--- src/rtl/mips_ctrl_pkg.sv ---
`default_nettype none
//==============================================================================
// Package  : mips_ctrl_pkg
// Brief    : Shared opcodes, datapath select codes and FSM states for mc_ctrl.
// Revision : 1.0 - initial release
//==============================================================================
package mips_ctrl_pkg;

    localparam logic [5:0] OP_RTYPE = 6'd0;
    localparam logic [5:0] OP_J     = 6'd2;
    localparam logic [5:0] OP_JAL   = 6'd3;
    localparam logic [5:0] OP_BEQ   = 6'd4;
    localparam logic [5:0] OP_BNE   = 6'd5;
    localparam logic [5:0] OP_ADDI  = 6'd8;
    localparam logic [5:0] OP_SLTI  = 6'd10;
    localparam logic [5:0] OP_SLTIU = 6'd11;
    localparam logic [5:0] OP_ANDI  = 6'd12;
    localparam logic [5:0] OP_ORI   = 6'd13;
    localparam logic [5:0] OP_XORI  = 6'd14;
    localparam logic [5:0] OP_LUI   = 6'd15;
    localparam logic [5:0] OP_LW    = 6'd35;
    localparam logic [5:0] OP_SW    = 6'd43;
    localparam logic [5:0] FUNCT_JR = 6'd8;

    localparam logic [2:0] ALUOP_ADD   = 3'b000;
    localparam logic [2:0] ALUOP_SUB   = 3'b001;
    localparam logic [2:0] ALUOP_AND   = 3'b010;
    localparam logic [2:0] ALUOP_OR    = 3'b011;
    localparam logic [2:0] ALUOP_XOR   = 3'b100;
    localparam logic [2:0] ALUOP_SLT   = 3'b101;
    localparam logic [2:0] ALUOP_FUNCT = 3'b110;

    localparam logic [2:0] ALUSRCB_B        = 3'b000;
    localparam logic [2:0] ALUSRCB_FOUR     = 3'b001;
    localparam logic [2:0] ALUSRCB_SEXT     = 3'b010;
    localparam logic [2:0] ALUSRCB_SEXT_SH2 = 3'b011;
    localparam logic [2:0] ALUSRCB_ZEXT     = 3'b100;
    localparam logic [2:0] ALUSRCB_LUI      = 3'b101;

    localparam logic [1:0] PCSRC_ALU    = 2'b00;
    localparam logic [1:0] PCSRC_ALUOUT = 2'b01;
    localparam logic [1:0] PCSRC_JUMP   = 2'b10;
    localparam logic [1:0] PCSRC_REGA   = 2'b11;

    localparam logic [1:0] REGDST_RT = 2'b00;
    localparam logic [1:0] REGDST_RD = 2'b01;
    localparam logic [1:0] REGDST_RA = 2'b10;

    localparam logic [3:0] S_FETCH  = 4'd0;
    localparam logic [3:0] S_DECODE = 4'd1;
    localparam logic [3:0] S_MEMADR = 4'd2;
    localparam logic [3:0] S_MEMRD  = 4'd3;
    localparam logic [3:0] S_MEMWB  = 4'd4;
    localparam logic [3:0] S_MEMWR  = 4'd5;
    localparam logic [3:0] S_REXEC  = 4'd6;
    localparam logic [3:0] S_RWB    = 4'd7;
    localparam logic [3:0] S_IEXEC  = 4'd8;
    localparam logic [3:0] S_IWB    = 4'd9;
    localparam logic [3:0] S_BRANCH = 4'd10;
    localparam logic [3:0] S_JUMP   = 4'd11;
    localparam logic [3:0] S_JAL    = 4'd12;
    localparam logic [3:0] S_JR     = 4'd13;
    localparam logic [3:0] S_TRAP   = 4'd14;

    // DECODE dispatch; anything unrecognised lands in the absorbing trap.
    function automatic logic [3:0] dispatch(input logic [5:0] op, input logic [5:0] fn);
        logic [3:0] st;
        st = S_TRAP;
        case (op)
            OP_RTYPE:                 st = (fn == FUNCT_JR) ? S_JR : S_REXEC;
            OP_BEQ, OP_BNE:           st = S_BRANCH;
            OP_ADDI, OP_SLTI, OP_SLTIU, OP_ANDI,
            OP_ORI, OP_XORI, OP_LUI:  st = S_IEXEC;
            OP_LW, OP_SW:             st = S_MEMADR;
            OP_J:                     st = S_JUMP;
            OP_JAL:                   st = S_JAL;
            default:                  st = S_TRAP;
        endcase
        return st;
    endfunction

endpackage
`default_nettype wire

--- src/rtl/mc_imm_decode.sv ---
`default_nettype none
//==============================================================================
// Module   : mc_imm_decode
// Brief    : I-type opcode to {ALUOp, ALUSrcB} for the IEXEC state.
// Revision : 1.0 - initial release
//==============================================================================
module mc_imm_decode
    import mips_ctrl_pkg::*;
#(
    parameter int ALUOP_W = 3
) (
    input  logic [5:0]         i_opcode,
    output logic [ALUOP_W-1:0] o_aluop,
    output logic [2:0]         o_alusrcb
);

    logic [2:0] w_aluop;

    always_comb begin
        w_aluop   = ALUOP_ADD;
        o_alusrcb = ALUSRCB_SEXT;
        case (i_opcode)
            OP_SLTI, OP_SLTIU: begin w_aluop = ALUOP_SLT; o_alusrcb = ALUSRCB_SEXT; end
            OP_ANDI:           begin w_aluop = ALUOP_AND; o_alusrcb = ALUSRCB_ZEXT; end
            OP_ORI:            begin w_aluop = ALUOP_OR;  o_alusrcb = ALUSRCB_ZEXT; end
            OP_XORI:           begin w_aluop = ALUOP_XOR; o_alusrcb = ALUSRCB_ZEXT; end
            OP_LUI:            begin w_aluop = ALUOP_ADD; o_alusrcb = ALUSRCB_LUI;  end
            default:           begin w_aluop = ALUOP_ADD; o_alusrcb = ALUSRCB_SEXT; end
        endcase
    end

    assign o_aluop = ALUOP_W'(w_aluop);

endmodule
`default_nettype wire

--- src/rtl/mc_ctrl.sv ---
`default_nettype none
//==============================================================================
// Module   : mc_ctrl
// Brief    : Multicycle MIPS control FSM with memory wait states, jr and trap.
// Revision : 1.0 - initial release
//==============================================================================
module mc_ctrl
    import mips_ctrl_pkg::*;
#(
    parameter bit MEM_WAIT_EN = 1'b1,
    parameter int CNT_W       = 32,
    parameter int ALUOP_W     = 3
) (
    input  logic               clk,
    input  logic               rst_n,
    input  logic [5:0]         opcode,
    input  logic [5:0]         funct,
    input  logic               mem_ready,
    output logic               PCWrite,
    output logic               PCWriteCond,
    output logic               BranchNe,
    output logic [1:0]         PCSource,
    output logic               IorD,
    output logic               MemRead,
    output logic               MemWrite,
    output logic               IRWrite,
    output logic               MemToReg,
    output logic [1:0]         RegDst,
    output logic               RegWrite,
    output logic               Jal,
    output logic               ALUSrcA,
    output logic [2:0]         ALUSrcB,
    output logic [ALUOP_W-1:0] ALUOp,
    output logic               instr_done,
    output logic [CNT_W-1:0]   retired,
    output logic               illegal
);

    logic [3:0]         r_state;
    logic [3:0]         w_next;
    logic [CNT_W-1:0]   r_retired;
    logic               r_illegal;
    logic               w_rdy;
    logic [ALUOP_W-1:0] w_imm_aluop;
    logic [2:0]         w_imm_srcb;

    assign w_rdy = MEM_WAIT_EN ? mem_ready : 1'b1;

    mc_imm_decode #(.ALUOP_W(ALUOP_W)) u_imm_decode (
        .i_opcode  (opcode),
        .o_aluop   (w_imm_aluop),
        .o_alusrcb (w_imm_srcb)
    );

    always_comb begin
        w_next      = r_state;
        PCWrite     = 1'b0;
        PCWriteCond = 1'b0;
        BranchNe    = 1'b0;
        PCSource    = PCSRC_ALU;
        IorD        = 1'b0;
        MemRead     = 1'b0;
        MemWrite    = 1'b0;
        IRWrite     = 1'b0;
        MemToReg    = 1'b0;
        RegDst      = REGDST_RT;
        RegWrite    = 1'b0;
        Jal         = 1'b0;
        ALUSrcA     = 1'b0;
        ALUSrcB     = ALUSRCB_B;
        ALUOp       = ALUOP_W'(ALUOP_ADD);
        instr_done  = 1'b0;
        case (r_state)
            S_FETCH: begin
                MemRead = 1'b1;
                ALUSrcB = ALUSRCB_FOUR;
                IRWrite = w_rdy;
                PCWrite = w_rdy;
                if (w_rdy) w_next = S_DECODE;
            end
            S_DECODE: begin
                ALUSrcB = ALUSRCB_SEXT_SH2;
                w_next  = dispatch(opcode, funct);
            end
            S_MEMADR: begin
                ALUSrcA = 1'b1;
                ALUSrcB = ALUSRCB_SEXT;
                w_next  = (opcode == OP_LW) ? S_MEMRD : S_MEMWR;
            end
            S_MEMRD: begin
                MemRead = 1'b1;
                IorD    = 1'b1;
                if (w_rdy) w_next = S_MEMWB;
            end
            S_MEMWB: begin
                MemToReg   = 1'b1;
                RegWrite   = 1'b1;
                instr_done = 1'b1;
                w_next     = S_FETCH;
            end
            S_MEMWR: begin
                MemWrite   = 1'b1;
                IorD       = 1'b1;
                instr_done = w_rdy;
                if (w_rdy) w_next = S_FETCH;
            end
            S_REXEC: begin
                ALUSrcA = 1'b1;
                ALUOp   = ALUOP_W'(ALUOP_FUNCT);
                w_next  = S_RWB;
            end
            S_RWB: begin
                RegDst     = REGDST_RD;
                RegWrite   = 1'b1;
                instr_done = 1'b1;
                w_next     = S_FETCH;
            end
            S_IEXEC: begin
                ALUSrcA = 1'b1;
                ALUSrcB = w_imm_srcb;
                ALUOp   = w_imm_aluop;
                w_next  = S_IWB;
            end
            S_IWB: begin
                RegWrite   = 1'b1;
                instr_done = 1'b1;
                w_next     = S_FETCH;
            end
            S_BRANCH: begin
                ALUSrcA     = 1'b1;
                ALUOp       = ALUOP_W'(ALUOP_SUB);
                PCWriteCond = 1'b1;
                PCSource    = PCSRC_ALUOUT;
                BranchNe    = (opcode == OP_BNE);
                instr_done  = 1'b1;
                w_next      = S_FETCH;
            end
            S_JUMP: begin
                PCWrite    = 1'b1;
                PCSource   = PCSRC_JUMP;
                instr_done = 1'b1;
                w_next     = S_FETCH;
            end
            // PC already holds PC+4 here, so the link value is read straight from it.
            S_JAL: begin
                PCWrite    = 1'b1;
                PCSource   = PCSRC_JUMP;
                RegDst     = REGDST_RA;
                RegWrite   = 1'b1;
                Jal        = 1'b1;
                instr_done = 1'b1;
                w_next     = S_FETCH;
            end
            S_JR: begin
                PCWrite    = 1'b1;
                PCSource   = PCSRC_REGA;
                instr_done = 1'b1;
                w_next     = S_FETCH;
            end
            S_TRAP:  w_next = S_TRAP;
            default: w_next = S_FETCH;
        endcase
        // An aborted instruction must not leak a write while reset is held.
        if (!rst_n) begin
            PCWrite     = 1'b0;
            PCWriteCond = 1'b0;
            IRWrite     = 1'b0;
            MemRead     = 1'b0;
            MemWrite    = 1'b0;
            RegWrite    = 1'b0;
            instr_done  = 1'b0;
        end
    end

    always_ff @(posedge clk) begin
        if (!rst_n) begin
            r_state   <= S_FETCH;
            r_retired <= '0;
            r_illegal <= 1'b0;
        end else begin
            r_state <= w_next;
            if (instr_done) r_retired <= r_retired + CNT_W'(1);
            if (r_state == S_TRAP) r_illegal <= 1'b1;
        end
    end

    assign retired = r_retired;
    assign illegal = r_illegal;

endmodule
`default_nettype wire
--- config.mk ---
export PLATFORM = asap7
export DESIGN_NAME = mc_ctrl
export DESIGN_NICKNAME = d
export VERILOG_FILES = /design/src/rtl/mips_ctrl_pkg.sv /design/src/rtl/mc_imm_decode.sv /design/src/rtl/mc_ctrl.sv
export SDC_FILE = /design/constraint.sdc
export NUM_CORES = 1
export LEC_CHECK = 0
export BUFFER_PORTS_ARGS = -buffer_cell BUFx4_ASAP7_75t_R
export CORE_UTILIZATION = 61
export CORNER = TC
export CTS_BUF_LIST = BUFx8_ASAP7_75t_R
export DETAILED_ROUTE_END_ITERATION = 6
export PLACE_DENSITY = 0.89
export SYNTH_ARGS = -nofsm -noshare
export SYNTH_HDL_FRONTEND = slang
export SYNTH_SLANG_ARGS = --single-unit
export TNS_END_PERCENT = 20
--- constraint.sdc ---
# times in ps, capacitances in fF
create_clock -name clk -period 987 [get_ports clk]
set_clock_uncertainty 5 [all_clocks]
set_input_delay 98.7 -clock clk [delete_from_list [all_inputs] [get_ports clk]]
set_output_delay 98.7 -clock clk [all_outputs]
set_load 3 [all_outputs]
--- asap7_excerpts/config.mk ---
# From asap7/config.mk (excerpt)
# A value set with ?= is a default, which the design's own settings replace.
export DONT_USE_CELLS          = *x1p*_ASAP7* *xp*_ASAP7*
export DONT_USE_CELLS          += SDF* ICG*
export IO_PLACER_H             ?= M4
export IO_PLACER_V             ?= M5
export MIN_ROUTING_LAYER       ?= M2
export MIN_CLK_ROUTING_LAYER   ?= M4
export MAX_ROUTING_LAYER       ?= M7
--- asap7_excerpts/tech.lef ---
# From asap7/lef/asap7_tech_1x_201209.lef (excerpt)
LAYER M2
  TYPE ROUTING ;
  DIRECTION HORIZONTAL ;
  WIDTH 0.018 ;
  PITCH 0.045 0.036 ;
END M2
LAYER M3
  TYPE ROUTING ;
  DIRECTION VERTICAL ;
  PITCH 0.036 ;
  WIDTH 0.018 ;
END M3
LAYER M4
  TYPE ROUTING ;
  DIRECTION HORIZONTAL ;
  PITCH 0.048 ;
  WIDTH 0.024 ;
END M4
LAYER M5
  TYPE ROUTING ;
  DIRECTION VERTICAL ;
  PITCH 0.048 ;
  WIDTH 0.024 ;
END M5
LAYER M6
  TYPE ROUTING ;
  DIRECTION HORIZONTAL ;
  PITCH 0.064 ;
  WIDTH 0.032 ;
END M6
LAYER M7
  TYPE ROUTING ;
  DIRECTION VERTICAL ;
  PITCH 0.064 ;
  WIDTH 0.032 ;
  TYPE ROUTING ;
  DIRECTION VERTICAL ;
END M7
# From asap7/lef/asap7sc7p5t_28_R_1x_220121a.lef (excerpt)
SITE asap7sc7p5t
  CLASS CORE ;
  SIZE 0.054 BY 0.270 ;
END asap7sc7p5t
--- asap7_excerpts/setRC.tcl ---
# From asap7/setRC.tcl (excerpt)
# kohm/um and fF/um, for estimates until the routed wires are extracted.
set_layer_rc -layer M2 -resistance 4.62311E-02 -capacitance 1.84542E-01
set_layer_rc -layer M3 -resistance 3.63251E-02 -capacitance 1.53955E-01
set_layer_rc -layer M4 -resistance 2.03083E-02 -capacitance 1.89434E-01
set_layer_rc -layer M5 -resistance 1.93005E-02 -capacitance 1.71593E-01
set_layer_rc -layer M6 -resistance 1.18619E-02 -capacitance 1.76146E-01
set_layer_rc -layer M7 -resistance 1.25311E-02 -capacitance 1.47030E-01
set_wire_rc -signal -resistance 3.23151E-02 -capacitance 1.73323E-01
set_wire_rc -clock -resistance 5.13971E-02 -capacitance 1.44549E-01
--- asap7_excerpts/cells.lib ---
/* Excerpt of the cell library that the flow read, with its values unchanged. Cells: for some kinds
   of gate, the type with the most total area after synthesis of the first run. Some cells of the
   worst setup path after layout of the first run are included. Delay tables are given for some arcs
   of that path. All files have the units and conditions of the first. Other cells, attributes and
   tables are omitted. */
/* asap7/lib/NLDM/asap7sc7p5t_INVBUF_RVT_TT_nldm_220122.lib.gz */
library (asap7sc7p5t_INVBUF_RVT_TT_nldm_211120) {
  delay_model : table_lookup;
  capacitive_load_unit (1,ff);
  leakage_power_unit : "1pW";
  time_unit : "1ps";
  voltage_unit : "1V";
  input_threshold_pct_fall : 50;
  input_threshold_pct_rise : 50;
  nom_temperature : 25;
  nom_voltage : 0.7;
  output_threshold_pct_fall : 50;
  output_threshold_pct_rise : 50;
  slew_lower_threshold_pct_fall : 10;
  slew_lower_threshold_pct_rise : 10;
  slew_upper_threshold_pct_fall : 90;
  slew_upper_threshold_pct_rise : 90;
  operating_conditions (PVT_0P7V_25C) {
    process : 1;
    temperature : 25;
    voltage : 0.7;
  }
  lu_table_template (delay_template_7x7_x1) {
    variable_1 : input_net_transition;
    variable_2 : total_output_net_capacitance;
  }
  cell (INVx1_ASAP7_75t_R) {
    area : 0.04374;
    leakage_power () {
      value : 51.1588;
    }
    pin (Y) {
      direction : output;
      function : "!A";
      max_capacitance : 46.08;
      timing () {
        related_pin : "A";
        timing_sense : negative_unate;
        timing_type : combinational;
        cell_rise (delay_template_7x7_x1) {
          index_1 ("5, 10, 20, 40, 80, 160, 320");
          index_2 ("0.72, 1.44, 2.88, 5.76, 11.52, 23.04, 46.08");
          values ( \
            "6.90715, 9.84125, 15.5755, 26.9756, 49.6911, 95.0852, 185.841", \
            "8.69936, 11.6159, 17.3129, 28.738, 51.4415, 96.774, 187.526", \
            "11.5932, 15.2686, 21.1646, 32.4575, 55.0418, 100.506, 191.151", \
            "15.6899, 20.6986, 28.2361, 39.9619, 62.513, 107.798, 198.791", \
            "21.0838, 28.1233, 38.7407, 54.3196, 77.9532, 123.03, 213.516", \
            "28.5652, 38.3047, 53.061, 74.7708, 106.1, 154.007, 243.749", \
            "38.8422, 52.0426, 72.259, 102.852, 146.785, 210.057, 305.864" \
          );
        }
      }
    }
    pin (A) {
      direction : input;
      capacitance : 0.619928;
    }
  }
}
/* asap7/lib/NLDM/asap7sc7p5t_OA_RVT_TT_nldm_211120.lib.gz */
library (asap7sc7p5t_OA_RVT_TT_nldm_211120) {
  cell (OAI21x1_ASAP7_75t_R) {
    area : 0.11664;
    leakage_power () {
      value : 140.085;
    }
    pin (Y) {
      direction : output;
      function : "(!A1 * !A2) + (!B)";
      max_capacitance : 46.08;
    }
    pin (A1) {
      direction : input;
      capacitance : 1.1124;
    }
    pin (A2) {
      direction : input;
      capacitance : 0.952497;
    }
    pin (B) {
      direction : input;
      capacitance : 1.25069;
    }
  }
}
/* asap7/lib/NLDM/asap7sc7p5t_SEQ_RVT_TT_nldm_220123.lib */
library (asap7sc7p5t_SEQ_RVT_TT_nldm_220123) {
  cell (DFFHQNx1_ASAP7_75t_R) {
    area : 0.2916;
    leakage_power () {
      value : 229.737;
    }
    pin (QN) {
      direction : output;
      function : "IQN";
      max_capacitance : 46.08;
    }
    pin (CLK) {
      direction : input;
      capacitance : 0.474736;
    }
    pin (D) {
      direction : input;
      capacitance : 0.558822;
    }
    ff (IQN,IQNN) {
      clocked_on : "CLK";
      next_state : "!D";
    }
  }
}
/* asap7/lib/NLDM/asap7sc7p5t_SIMPLE_RVT_TT_nldm_211120.lib.gz */
library (asap7sc7p5t_SIMPLE_RVT_TT_nldm_211120) {
  lu_table_template (delay_template_7x7_x1) {
    variable_1 : input_net_transition;
    variable_2 : total_output_net_capacitance;
  }
  cell (AND3x1_ASAP7_75t_R) {
    area : 0.08748;
    leakage_power () {
      value : 100.76;
    }
    pin (Y) {
      direction : output;
      function : "(A * B * C)";
      max_capacitance : 46.08;
    }
    pin (A) {
      direction : input;
      capacitance : 0.589755;
    }
    pin (B) {
      direction : input;
      capacitance : 0.553015;
    }
    pin (C) {
      direction : input;
      capacitance : 0.55229;
    }
  }
  cell (NOR3x1_ASAP7_75t_R) {
    area : 0.16038;
    pin (Y) {
      direction : output;
      function : "(!A * !B * !C)";
      max_capacitance : 46.08;
      timing () {
        related_pin : "A";
        timing_sense : negative_unate;
        timing_type : combinational;
        cell_fall (delay_template_7x7_x1) {
          index_1 ("5, 10, 20, 40, 80, 160, 320");
          index_2 ("0.72, 1.44, 2.88, 5.76, 11.52, 23.04, 46.08");
          values ( \
            "8.58032, 11.1564, 16.043, 25.5269, 44.2726, 81.6676, 156.349", \
            "10.2442, 12.7289, 17.6523, 27.2404, 45.995, 83.386, 158.09", \
            "13.0715, 16.1143, 21.1043, 30.5789, 49.514, 86.8554, 161.565", \
            "17.0193, 21.0426, 27.5127, 37.5618, 56.3144, 93.729, 168.52", \
            "22.5826, 27.9896, 36.6271, 50.0996, 70.816, 108.484, 182.961", \
            "30.4854, 37.734, 49.5325, 68.0397, 95.2895, 137.513, 212.026", \
            "41.9289, 51.8092, 67.1664, 92.5135, 130.158, 186.132, 269.703" \
          );
        }
      }
    }
    pin (A) {
      direction : input;
      capacitance : 1.31584;
    }
    pin (B) {
      direction : input;
      capacitance : 1.27821;
    }
    pin (C) {
      direction : input;
      capacitance : 1.2352;
    }
  }
  cell (OR3x1_ASAP7_75t_R) {
    area : 0.08748;
    leakage_power () {
      value : 98.7865;
    }
    pin (Y) {
      direction : output;
      function : "(A) + (B) + (C)";
      max_capacitance : 46.08;
    }
    pin (A) {
      direction : input;
      capacitance : 0.591509;
    }
    pin (B) {
      direction : input;
      capacitance : 0.553062;
    }
    pin (C) {
      direction : input;
      capacitance : 0.553348;
    }
  }
}
---- Cells and area after synthesis of the first run, for the excerpt's cell types ----
instances and area
  cell type                      count  total area (um2)
  DFFHQNx1                       37     10.789
  OR3x1                          34     2.974
  OAI21x1                        20     2.333
  INVx1                          46     2.012
  AND3x1                         20     1.750
  NOR3x1                         2      0.321
  types not in the excerpt (23)  177    17.831
  total                          336    38.010

---- Worst setup path after layout of the first run, arc by arc ----
Loads are pin plus wire capacitance. Wire resistance can move a delay away from a plain table lookup.
launch
  path kind ............................... reg-to-output
  clock arrival at the launching flip-flop .. 47.2 ps
arc by arc
  cell type  arc        edges         wire delay to the input (ps)  input transition (ps)  load (fF)  arc delay (ps)
  DFFHQNx1   CLK -> QN  rise -> fall  0.0                           15.0                   11.83      94.9
  INVx1      A -> Y     fall -> rise  2.4                           97.1                   6.80       63.0
  AND3x1     A -> Y     rise -> rise  0.6                           80.1                   6.06       60.6
  NOR3x1     A -> Y     rise -> fall  1.0                           61.3                   5.47       42.8
  AND2x2     B -> Y     fall -> fall  0.4                           51.1                   0.60       31.5
  BUFx4      A -> Y     fall -> fall  0.0                           9.2                    3.11       27.8
end of the path
  arrival time ............................ 372.6 ps
  required time ........................... 883.3 ps
  slack ................................... 510.7 ps

==> results of run 1 <==
per-stage QoR:
stage / hold slack, ps / utilization (%) / power (mW) / setup slack (ps)
floorplan: 51.7 / - / 0.114 / 642
global placement: 54.9 / 76.1 / 0.129 / 531
detailed placement: 55.3 / 76.1 / 0.129 / 529
CTS: 55.1 / 78.1 / 0.165 / 518
global route: 57.8 / 78.1 / 0.169 / 503
finish: 54.5 / 78.1 / 0.165 / 511
final timing paths:
| path | start | to | slack [ps] | cells after the start |
|---|---|---|---|---|
| setup reg to reg | r_state[3]$_SDFFE_PN0P_ | retired[24]$_SDFFE_PN0P_ | 555 | 5 |
| hold / removal | retired[21]$_SDFFE_PN0P_ | retired[21]$_SDFFE_PN0P_ | 55 | 1 |
| setup / recovery | r_state[0]$_SDFFE_PN0P_ | instr_done | 511 | 5 |
| hold reg to reg | retired[21]$_SDFFE_PN0P_ | retired[21]$_SDFFE_PN0P_ | 55 | 1 |
sequential cells by signal (all words and copies together), names as in the netlist:
name     cells
retired     32
illegal      1
r_state      4
critical path: cells and delay by family, from the launching register on:
family,cells,cell delay (ps)
buffers and inverters,2,91
flip-flops,1,95
AND/OR/NAND/NOR,3,135
cells by family after synthesis:
kind of cell              after synthesis  synth area share (%)
AOI/OAI and AO/OA                      82                  24.2
xor gates and xnor gates                6                  2.53
DFF                                    37                  28.4
buffers and inverters                  70                  10.0
and+or+nand+nor                       141                  34.8
area by class of cell:
cell class | instances | area, µm²
Clock buffer | 6 | 1.05
Clock inverter | 2 | 0.117
Fill cell | 329 | 13.0
Inverter | 49 | 2.20
Multi-Input combinational cell | 229 | 23.4
Sequential cell | 37 | 10.8
Tap cell | 56 | 1.63
Timing Repair Buffer | 69 | 7.04
where the power goes:
| part | switching, mW | internal [mW] |
|---|---|---|
| Combinational | 0.0341 | 0.0360 |
| Clock | 0.0157 | 0.0212 |
| Sequential | 0.00939 | 0.0488 |
| Total | 0.0591 | 0.106 |
per-layer routing:
layer	vias to the layer above	track usage, %	part of all wire [%]
M7	-	0	0
M5	0	3.10	3.5
M2	1775	23.2	38
M1	1306	-	-
M3	221	19.1	48
M6	0	0	0
M4	42	3.22	11
placed cells by master (no fill, tap or decap):
cell type / synthesis / layout
OAI21x1: 20 / 20
DFFHQNx1: 37 / 37
INVx2: 2 / 2
AO21x1: 19 / 19
AO221x1: 2 / 2
BUFx4: 0 / 69
AND2x2: 18 / 18
BUFx8: 0 / 6
AOI21x1: 12 / 12
OA31x2: 1 / 1
OR3x1: 34 / 34
XOR2x2: 1 / 1
OR2x2: 9 / 9
AND3x1: 20 / 20
XNOR2x2: 5 / 5
AO32x1: 4 / 4
OR4x1: 17 / 17
OA21x2: 6 / 6
NOR3x1: 2 / 2
NAND2x1: 7 / 7
INVx3: 1 / 2
AND5x1: 4 / 4
OA211x2: 16 / 16
INVx1: 46 / 47
AND4x1: 7 / 7
OR5x1: 10 / 10
NOR2x1: 13 / 13
AOI211x1: 2 / 2
==> results.toml, run 1 <==
[synthesis]
yosys.area.top_type = "DFFHQNx1"
ys_seq_elements = 37
synth_top_cells_by_count = "INVx1 (46), DFFHQNx1 (37), OR3x1 (34), AND3x1 (20), OAI21x1 (20)"
synth_most_common_cell = "INVx1"
synth_fp_nets = 351
yosys_most_used_dff = "DFFHQNx1"
yosysSeqAreaShare_pct = 28.4
ys_async_sr_fraction_pct = 0
synthTopCellsByArea = "DFFHQNx1 (28%), OR3x1 (7.8%), OAI21x1 (6.1%)"
avgSynthCellArea_um2 = 0.113
synth_area_um2 = 38.0
yosys.area.top_type_share_pct = 28.4
ys_types = 29
synthCells = 336
yosysWarnings = 1

[routing]
wl_per_cell_um = 1.80
drtAntennaViolNets = 0
drtIter0Drc = 87
wl_m2_um = 305
dr.pass1.iters = 4
drc = 0
dr_total_vias = 3344
vias_per_cell = 7.46
dr_wl_m3_um = 385
drt_wl_total_um = 807
wl_m4_um = 88

[clock_network]
clock_sinks = 37
cts_resized = 0
ctsHoldBuffers = 0
cts_buffer_depth = 2
cts_inserted_buffers = 5
cts_root_buffer = "BUFx8"
cts.reportedPaths.clkPinSlew_ps = 15
post-cts-setup-buffers = 0
cts_max_level = 2
cts_tree = "done"
worstSkewPairLatency_ps = 48

[place]
place_area_um2 = 45.1
dp.cells = 440
routabilityCongestion = 0.568
io_buffer_count = 69
dp_hpwl_um = 613

[job]
cap_violations = 0

[layout]
drive_above_1_share_pct = 34.4
final_cells = 448
synthToLayoutAreaGrowth_pct = 21.6
num-nets-final = 406
n_antenna_cell = 0
fin_area_um2 = 46.2

[timing]
min_period_over_period_pct = 48.3
setup_viol = 0
tightestPinTransition_ps = 184
slew_viol_final = 0
finalHoldViolations = 0
rsz0062_at_grt = "false"
fin_crit_ps = 476
slew_headroom_pct = 42.5
finalSetupTns_ps = 0
fmax_ghz = 2.10

[worst_setup_path]
path_cells = "INVx1 -> AND3x1 -> NOR3x1 -> AND2x2 -> BUFx4"
end_kind = "output pin"
start_kind = "flop"
path_class = "flop to output pin"
worstPathArrival_ps = 373
required_ps = 883
critPathMaxFanout = 16
critPathSlowestCell = "DFFHQNx1"
slowest_delay_ps = 95

[grt]
grt_max_degree = 41
overflow = 0
grt_pass1_vias = 2957
track_usage_pct = 9.96
grt_pass1_wl_um = 1300

[floorplanning]
core_area_um2 = 59.2
pin_count = 70
die_area_um2 = 97.9
row_count = 28
initial_core_util_pct = 64.2
die_h_um = 9.89
die_w_um = 9.89

[power_and_ir_drop]
irDropWorstVdd_uv = 1200
p_leak_nw = 47.4
power.density_nw_per_um2 = 3570

[status]
outcome = "completed"

[hold_path]
worstHoldPathType = "flop to flop"
(Power assumes the default switching activity.)
==> inputs of run 2 (changes only) <==
--- a/config.mk
+++ b/config.mk
@@ -6,11 +6,11 @@
 export NUM_CORES = 1
 export LEC_CHECK = 0
 export BUFFER_PORTS_ARGS = -buffer_cell BUFx4_ASAP7_75t_R
-export CORE_UTILIZATION = 61
+export CORE_UTILIZATION = 51
 export CORNER = TC
 export CTS_BUF_LIST = BUFx8_ASAP7_75t_R
 export DETAILED_ROUTE_END_ITERATION = 6
-export PLACE_DENSITY = 0.89
+export PLACE_DENSITY = 0.8
 export SYNTH_ARGS = -nofsm -noshare
 export SYNTH_HDL_FRONTEND = slang
 export SYNTH_SLANG_ARGS = --single-unit
==> constraint.sdc (replaced) <==
# times in ps, capacitances in fF
create_clock -name clk -period 390 [get_ports clk]
set_clock_uncertainty 5 [all_clocks]
set_input_delay 39 -clock clk [delete_from_list [all_inputs] [get_ports clk]]
set_output_delay 39 -clock clk [all_outputs]
set_load 3 [all_outputs]
==> run 2 against run 1 <==
Non-clock buffer count is 9 higher. Core utilization is 12 points lower. Hold slack worse by 18 ps. Sequential share of layout area is 0.50 points lower. Die area is 16% higher. Sequential power is 120% higher. Critical path depth stayed put. Cell count is 3.3% higher. First-iteration DRC count is 38% higher. Wire length is 2.1% lower. Critical path type unchanged. Highest routed layer unchanged.
==> results.toml, run 2 (synthesis results as in run 1) <==
[status]
outcome = "completed"

[timing]
slew_headroom_pct = 67.6
whs_ps = 36.5
fin_crit_ps = 358
rsz0062_at_grt = "false"
tightestPinTransition_ps = 104
setup_viol = 0
slew_viol_final = 0
finalHoldViolations = 0
fmax_ghz = 2.79
setup_slack_ps = 32.1
min_period_over_period_pct = 91.8
finalSetupTns_ps = 0

[power_and_ir_drop]
irDropWorstVdd_uv = 3150
total_power_mw = 0.427
p_leak_nw = 49.0
power.density_nw_per_um2 = 9040

[routing]
wl_per_cell_um = 1.71
drt_wl_total_um = 790
drtIter0Drc = 120
dr.pass1.iters = 2
vias_per_cell = 7.04
dr_total_vias = 3261
drc = 0
drtAntennaViolNets = 0

[layout]
fin_area_um2 = 47.2
regArea_um2 = 10.8
largest_reg_flops = 32
n_fill_cell = 434
mostFrequentLayoutCell = "BUFx4"
num-nets-final = 415
synthToLayoutAreaGrowth_pct = 24.3
multi_input_area_um2 = 23.4
final_cells = 463
mostFrequentLayoutCells = "BUFx4 (69), INVx1 (46), DFFHQNx1 (37)"
drive_above_1_share_pct = 36.2
fin_util_pct = 65.7
n_antenna_cell = 0

[floorplanning]
row_count = 31
die_h_um = 10.6
pin_count = 70
die_w_um = 10.6
die_area_um2 = 113
initial_core_util_pct = 52.9
core_area_um2 = 71.9

[grt]
track_usage_pct = 8.60
grt_pass1_vias = 2988
grt_max_degree = 40
overflow = 0
grt_pass1_wl_um = 1300

[place]
io_buffer_count = 69
pre_cts_ws_ps = 59.7
routabilityCongestion = 0.553
place_area_um2 = 46.0
dp_hpwl_um = 616
dp.cells = 455

[clock_network]
cts_root_buffer = "BUFx8"
cts_buffer_depth = 2
cts_resized = 0
ctsHoldBuffers = 0
worstSkewPairLatency_ps = 47
clock_sinks = 37
cts_max_level = 2
cts.reportedPaths.clkPinSlew_ps = 15
post-cts-setup-buffers = 0
cts_tree = "done"
cts_inserted_buffers = 5

[worst_setup_path]
critPathMaxFanout = 9
end_kind = "output pin"
reg2regPathDepth = 6
path_class = "flop to output pin"
start_kind = "flop"
required_ps = 346
worstPathArrival_ps = 314

[hold_path]
worstHoldPathType = "input pin to flop"
whs_path_depth = 3

[job]
cap_violations = 0
[run 2: path summary, 6_finish.rpt]
kind	startpoint	to	slack, ps
setup reg to reg	retired[4]$_SDFFE_PN0P_	retired[17]$_SDFFE_PN0P_	56
hold reg to reg	retired[21]$_SDFFE_PN0P_	retired[21]$_SDFFE_PN0P_	57
hold / removal	opcode[0]	r_state[0]$_SDFFE_PN0P_	36
setup / recovery	r_state[0]$_SDFFE_PN0P_	instr_done	32
[run 2: per-layer routing]
layer,GRT usage [%],wire length [µm]
M7,0,0
M6,0,0
M5,2.25,24
M4,3.46,86
M3,16.8,377
M2,19.4,301
[run 2: area by class of cell]
| class | count | share of cell area (%) |
|---|---|---|
| Clock buffer | 6 | 2.22 |
| Tap cell | 62 | 3.83 |
| Multi-Input combinational cell | 229 | 49.5 |
| Sequential cell | 37 | 22.8 |
| Inverter | 49 | 4.66 |
| Timing Repair Buffer | 78 | 16.6 |
| Clock inverter | 2 | 0.340 |
[run 2: critical path, cell delays in order (launching register included)]
cell and delay, ps:
DFFHQNx1 65, INVx1 42, AND3x1 57, NOR3x1 41
AND2x2 31, BUFx4 28
[run 2: report_power, final]
part	internal, mW	total (mW)	switching [mW]
sequential	0.123	0.130	0.00659
combinational	0.0960	0.201	0.105
clock	0.0544	0.0958	0.0413
total	0.274	0.427	0.153
==> inputs of run 3 (changes only) <==
==> constraint.sdc (replaced) <==
# times in ps, capacitances in fF
create_clock -name clk -period 390 [get_ports clk]
set_clock_uncertainty 5 [all_clocks]
set_input_delay 19.5 -clock clk [delete_from_list [all_inputs] [get_ports clk]]
set_output_delay 19.5 -clock clk [all_outputs]
set_load 3 [all_outputs]
==> run 3 against run 2 <==
Sequential share of layout area decreased by 0.098 points. First-iteration DRC count down 5.8%. Critical endpoint is now retired[31]$_SDFFE_PN0P_. Core utilization rose by 0.28 points. Highest routed layer unchanged. Hold slack worse by 17 ps. Sequential cell count did not move.
==> results.toml, run 3 (synthesis results as in run 1) <==
[clock_network]
cts_tree = "done"
cts_buffer_depth = 2
cts_root_buffer = "BUFx8"
cts_inserted_buffers = 5
post-cts-setup-buffers = 0
cts_max_level = 2
cts.reportedPaths.clkPinSlew_ps = 15
cts_resized = 0
ctsHoldBuffers = 0
clock_sinks = 37
worstSkewPairLatency_ps = 47

[place]
place_area_um2 = 46.3
io_buffer_count = 69
routabilityCongestion = 0.557
dp.cells = 458
dp_hpwl_um = 628

[grt]
track_usage_pct = 8.76
grt_pass1_wl_um = 1310
grt_pass1_vias = 3074
overflow = 0
grt_max_degree = 41

[floorplanning]
row_count = 31
die_area_um2 = 113
die_h_um = 10.6
die_w_um = 10.6
initial_core_util_pct = 52.9
pin_count = 70
core_area_um2 = 71.9

[hold_path]
worstHoldPathType = "input pin to flop"

[timing]
slew_headroom_pct = 66.7
min_period_over_period_pct = 90.5
finalSetupTns_ps = 0
tightestPinTransition_ps = 106
finalHoldViolations = 0
setup_viol = 0
fin_crit_ps = 353
slew_viol_final = 0
fmax_ghz = 2.83
rsz0062_at_grt = "false"

[layout]
largest_reg_flops = 32
fin_area_um2 = 47.4
num-nets-final = 418
synthToLayoutAreaGrowth_pct = 24.8
mostFrequentLayoutCell = "BUFx4"
n_antenna_cell = 0
n_fill_cell = 395
final_cells = 465
mostFrequentLayoutCells = "BUFx4 (69), INVx1 (47), DFFHQNx1 (37)"
drive_above_1_share_pct = 36.2

[routing]
drc = 0
dr.pass1.iters = 4
drtAntennaViolNets = 0
dr_total_vias = 3295
drt_wl_total_um = 803
wl_per_cell_um = 1.73
drtIter0Drc = 113
vias_per_cell = 7.09

[worst_setup_path]
required_ps = 420
start_kind = "flop"
critPathSlowestCell = "OR5x1"
worstPathArrival_ps = 383
cp_top_family = "simple AND/OR/NAND/NOR gates"
slowest_delay_ps = 85
rrSetupSlack_ps = 37
path_cells = "OR4x1 -> OR2x2 -> OR5x1 -> BUFx6f -> OR3x1 -> AOI21x1"
critPathMaxFanout = 11
path_class = "flop to flop"
crit_buf_inv = 1
end_kind = "flop"

[status]
outcome = "completed"

[power_and_ir_drop]
power.density_nw_per_um2 = 8970
irDropWorstVdd_uv = 2560
p_leak_nw = 49.6

[job]
cap_violations = 0
==> run 3: cell types whose count changed in the layout (fill, tap and decap cells not counted), sizes merged <==
cell / previous run / this run
BUF: 84 / 87
INV: 51 / 50
==> run 3: path summary, 6_finish.rpt <==
check	from	end	depth (start not counted)
worst min register to register	retired[21]$_SDFFE_PN0P_	retired[21]$_SDFFE_PN0P_	1
worst max-delay path	retired[5]$_SDFFE_PN0P_	retired[31]$_SDFFE_PN0P_	6
worst max register to register	retired[5]$_SDFFE_PN0P_	retired[31]$_SDFFE_PN0P_	6
worst min-delay path	opcode[0]	r_state[0]$_SDFFE_PN0P_	3
==> run 3: area by class of cell <==
class	count	area, µm²	share of cell area (%)
Clock buffer	6	1.05	2.21
Clock inverter	1	0.0437	0.0922
Inverter	49	2.20	4.64
Multi-Input combinational cell	229	23.4	49.3
Sequential cell	37	10.8	22.7
Tap cell	62	1.81	3.81
Timing Repair Buffer	81	8.15	17.2
==> run 3: worst reg2reg max path, stage by stage (launching register included) <==
cell and delay [ps]:
DFFHQNx1 67, OR4x1 60, OR2x2 36, OR5x1 85, BUFx6f 42, OR3x1 33
AOI21x1 14
==> run 3: metal layers <==
metal | GRT usage (%) | wire length, µm | share of wire (%) | up-vias
M7 | 0 | 0 | 0 | -
M2 | 18.6 | 284 | 35 | 1709
M6 | 0 | 0 | 0 | 0
M4 | 3.68 | 92 | 11 | 36
M5 | 2.48 | 26 | 3.2 | 0
M1 | - | - | - | 1329
M3 | 17.9 | 399 | 50 | 221
==> run 3: power breakdown <==
group / internal [mW] / leakage (nW) / switching, mW
clock: 0.0526 / 1.46 / 0.0365
combinational: 0.100 / 40.0 / 0.107
sequential: 0.124 / 8.12 / 0.00583
==> run 3: metrics by stage <==
step / worst slack (ps) / hold WS [ps] / utilization, % / power, mW
after CTS: 38.9 / 18.6 / 66.0 / 0.426
after detailed placement: 35.1 / 56.3 / 64.5 / 0.339
after global placement: 41.3 / 54.4 / 64.5 / 0.338
after global routing: 28.2 / 20.6 / 66.0 / 0.438
final: 37.1 / 19.7 / 66.0 / 0.426
after floorplan: 60.5 / 36.4 / - / 0.288
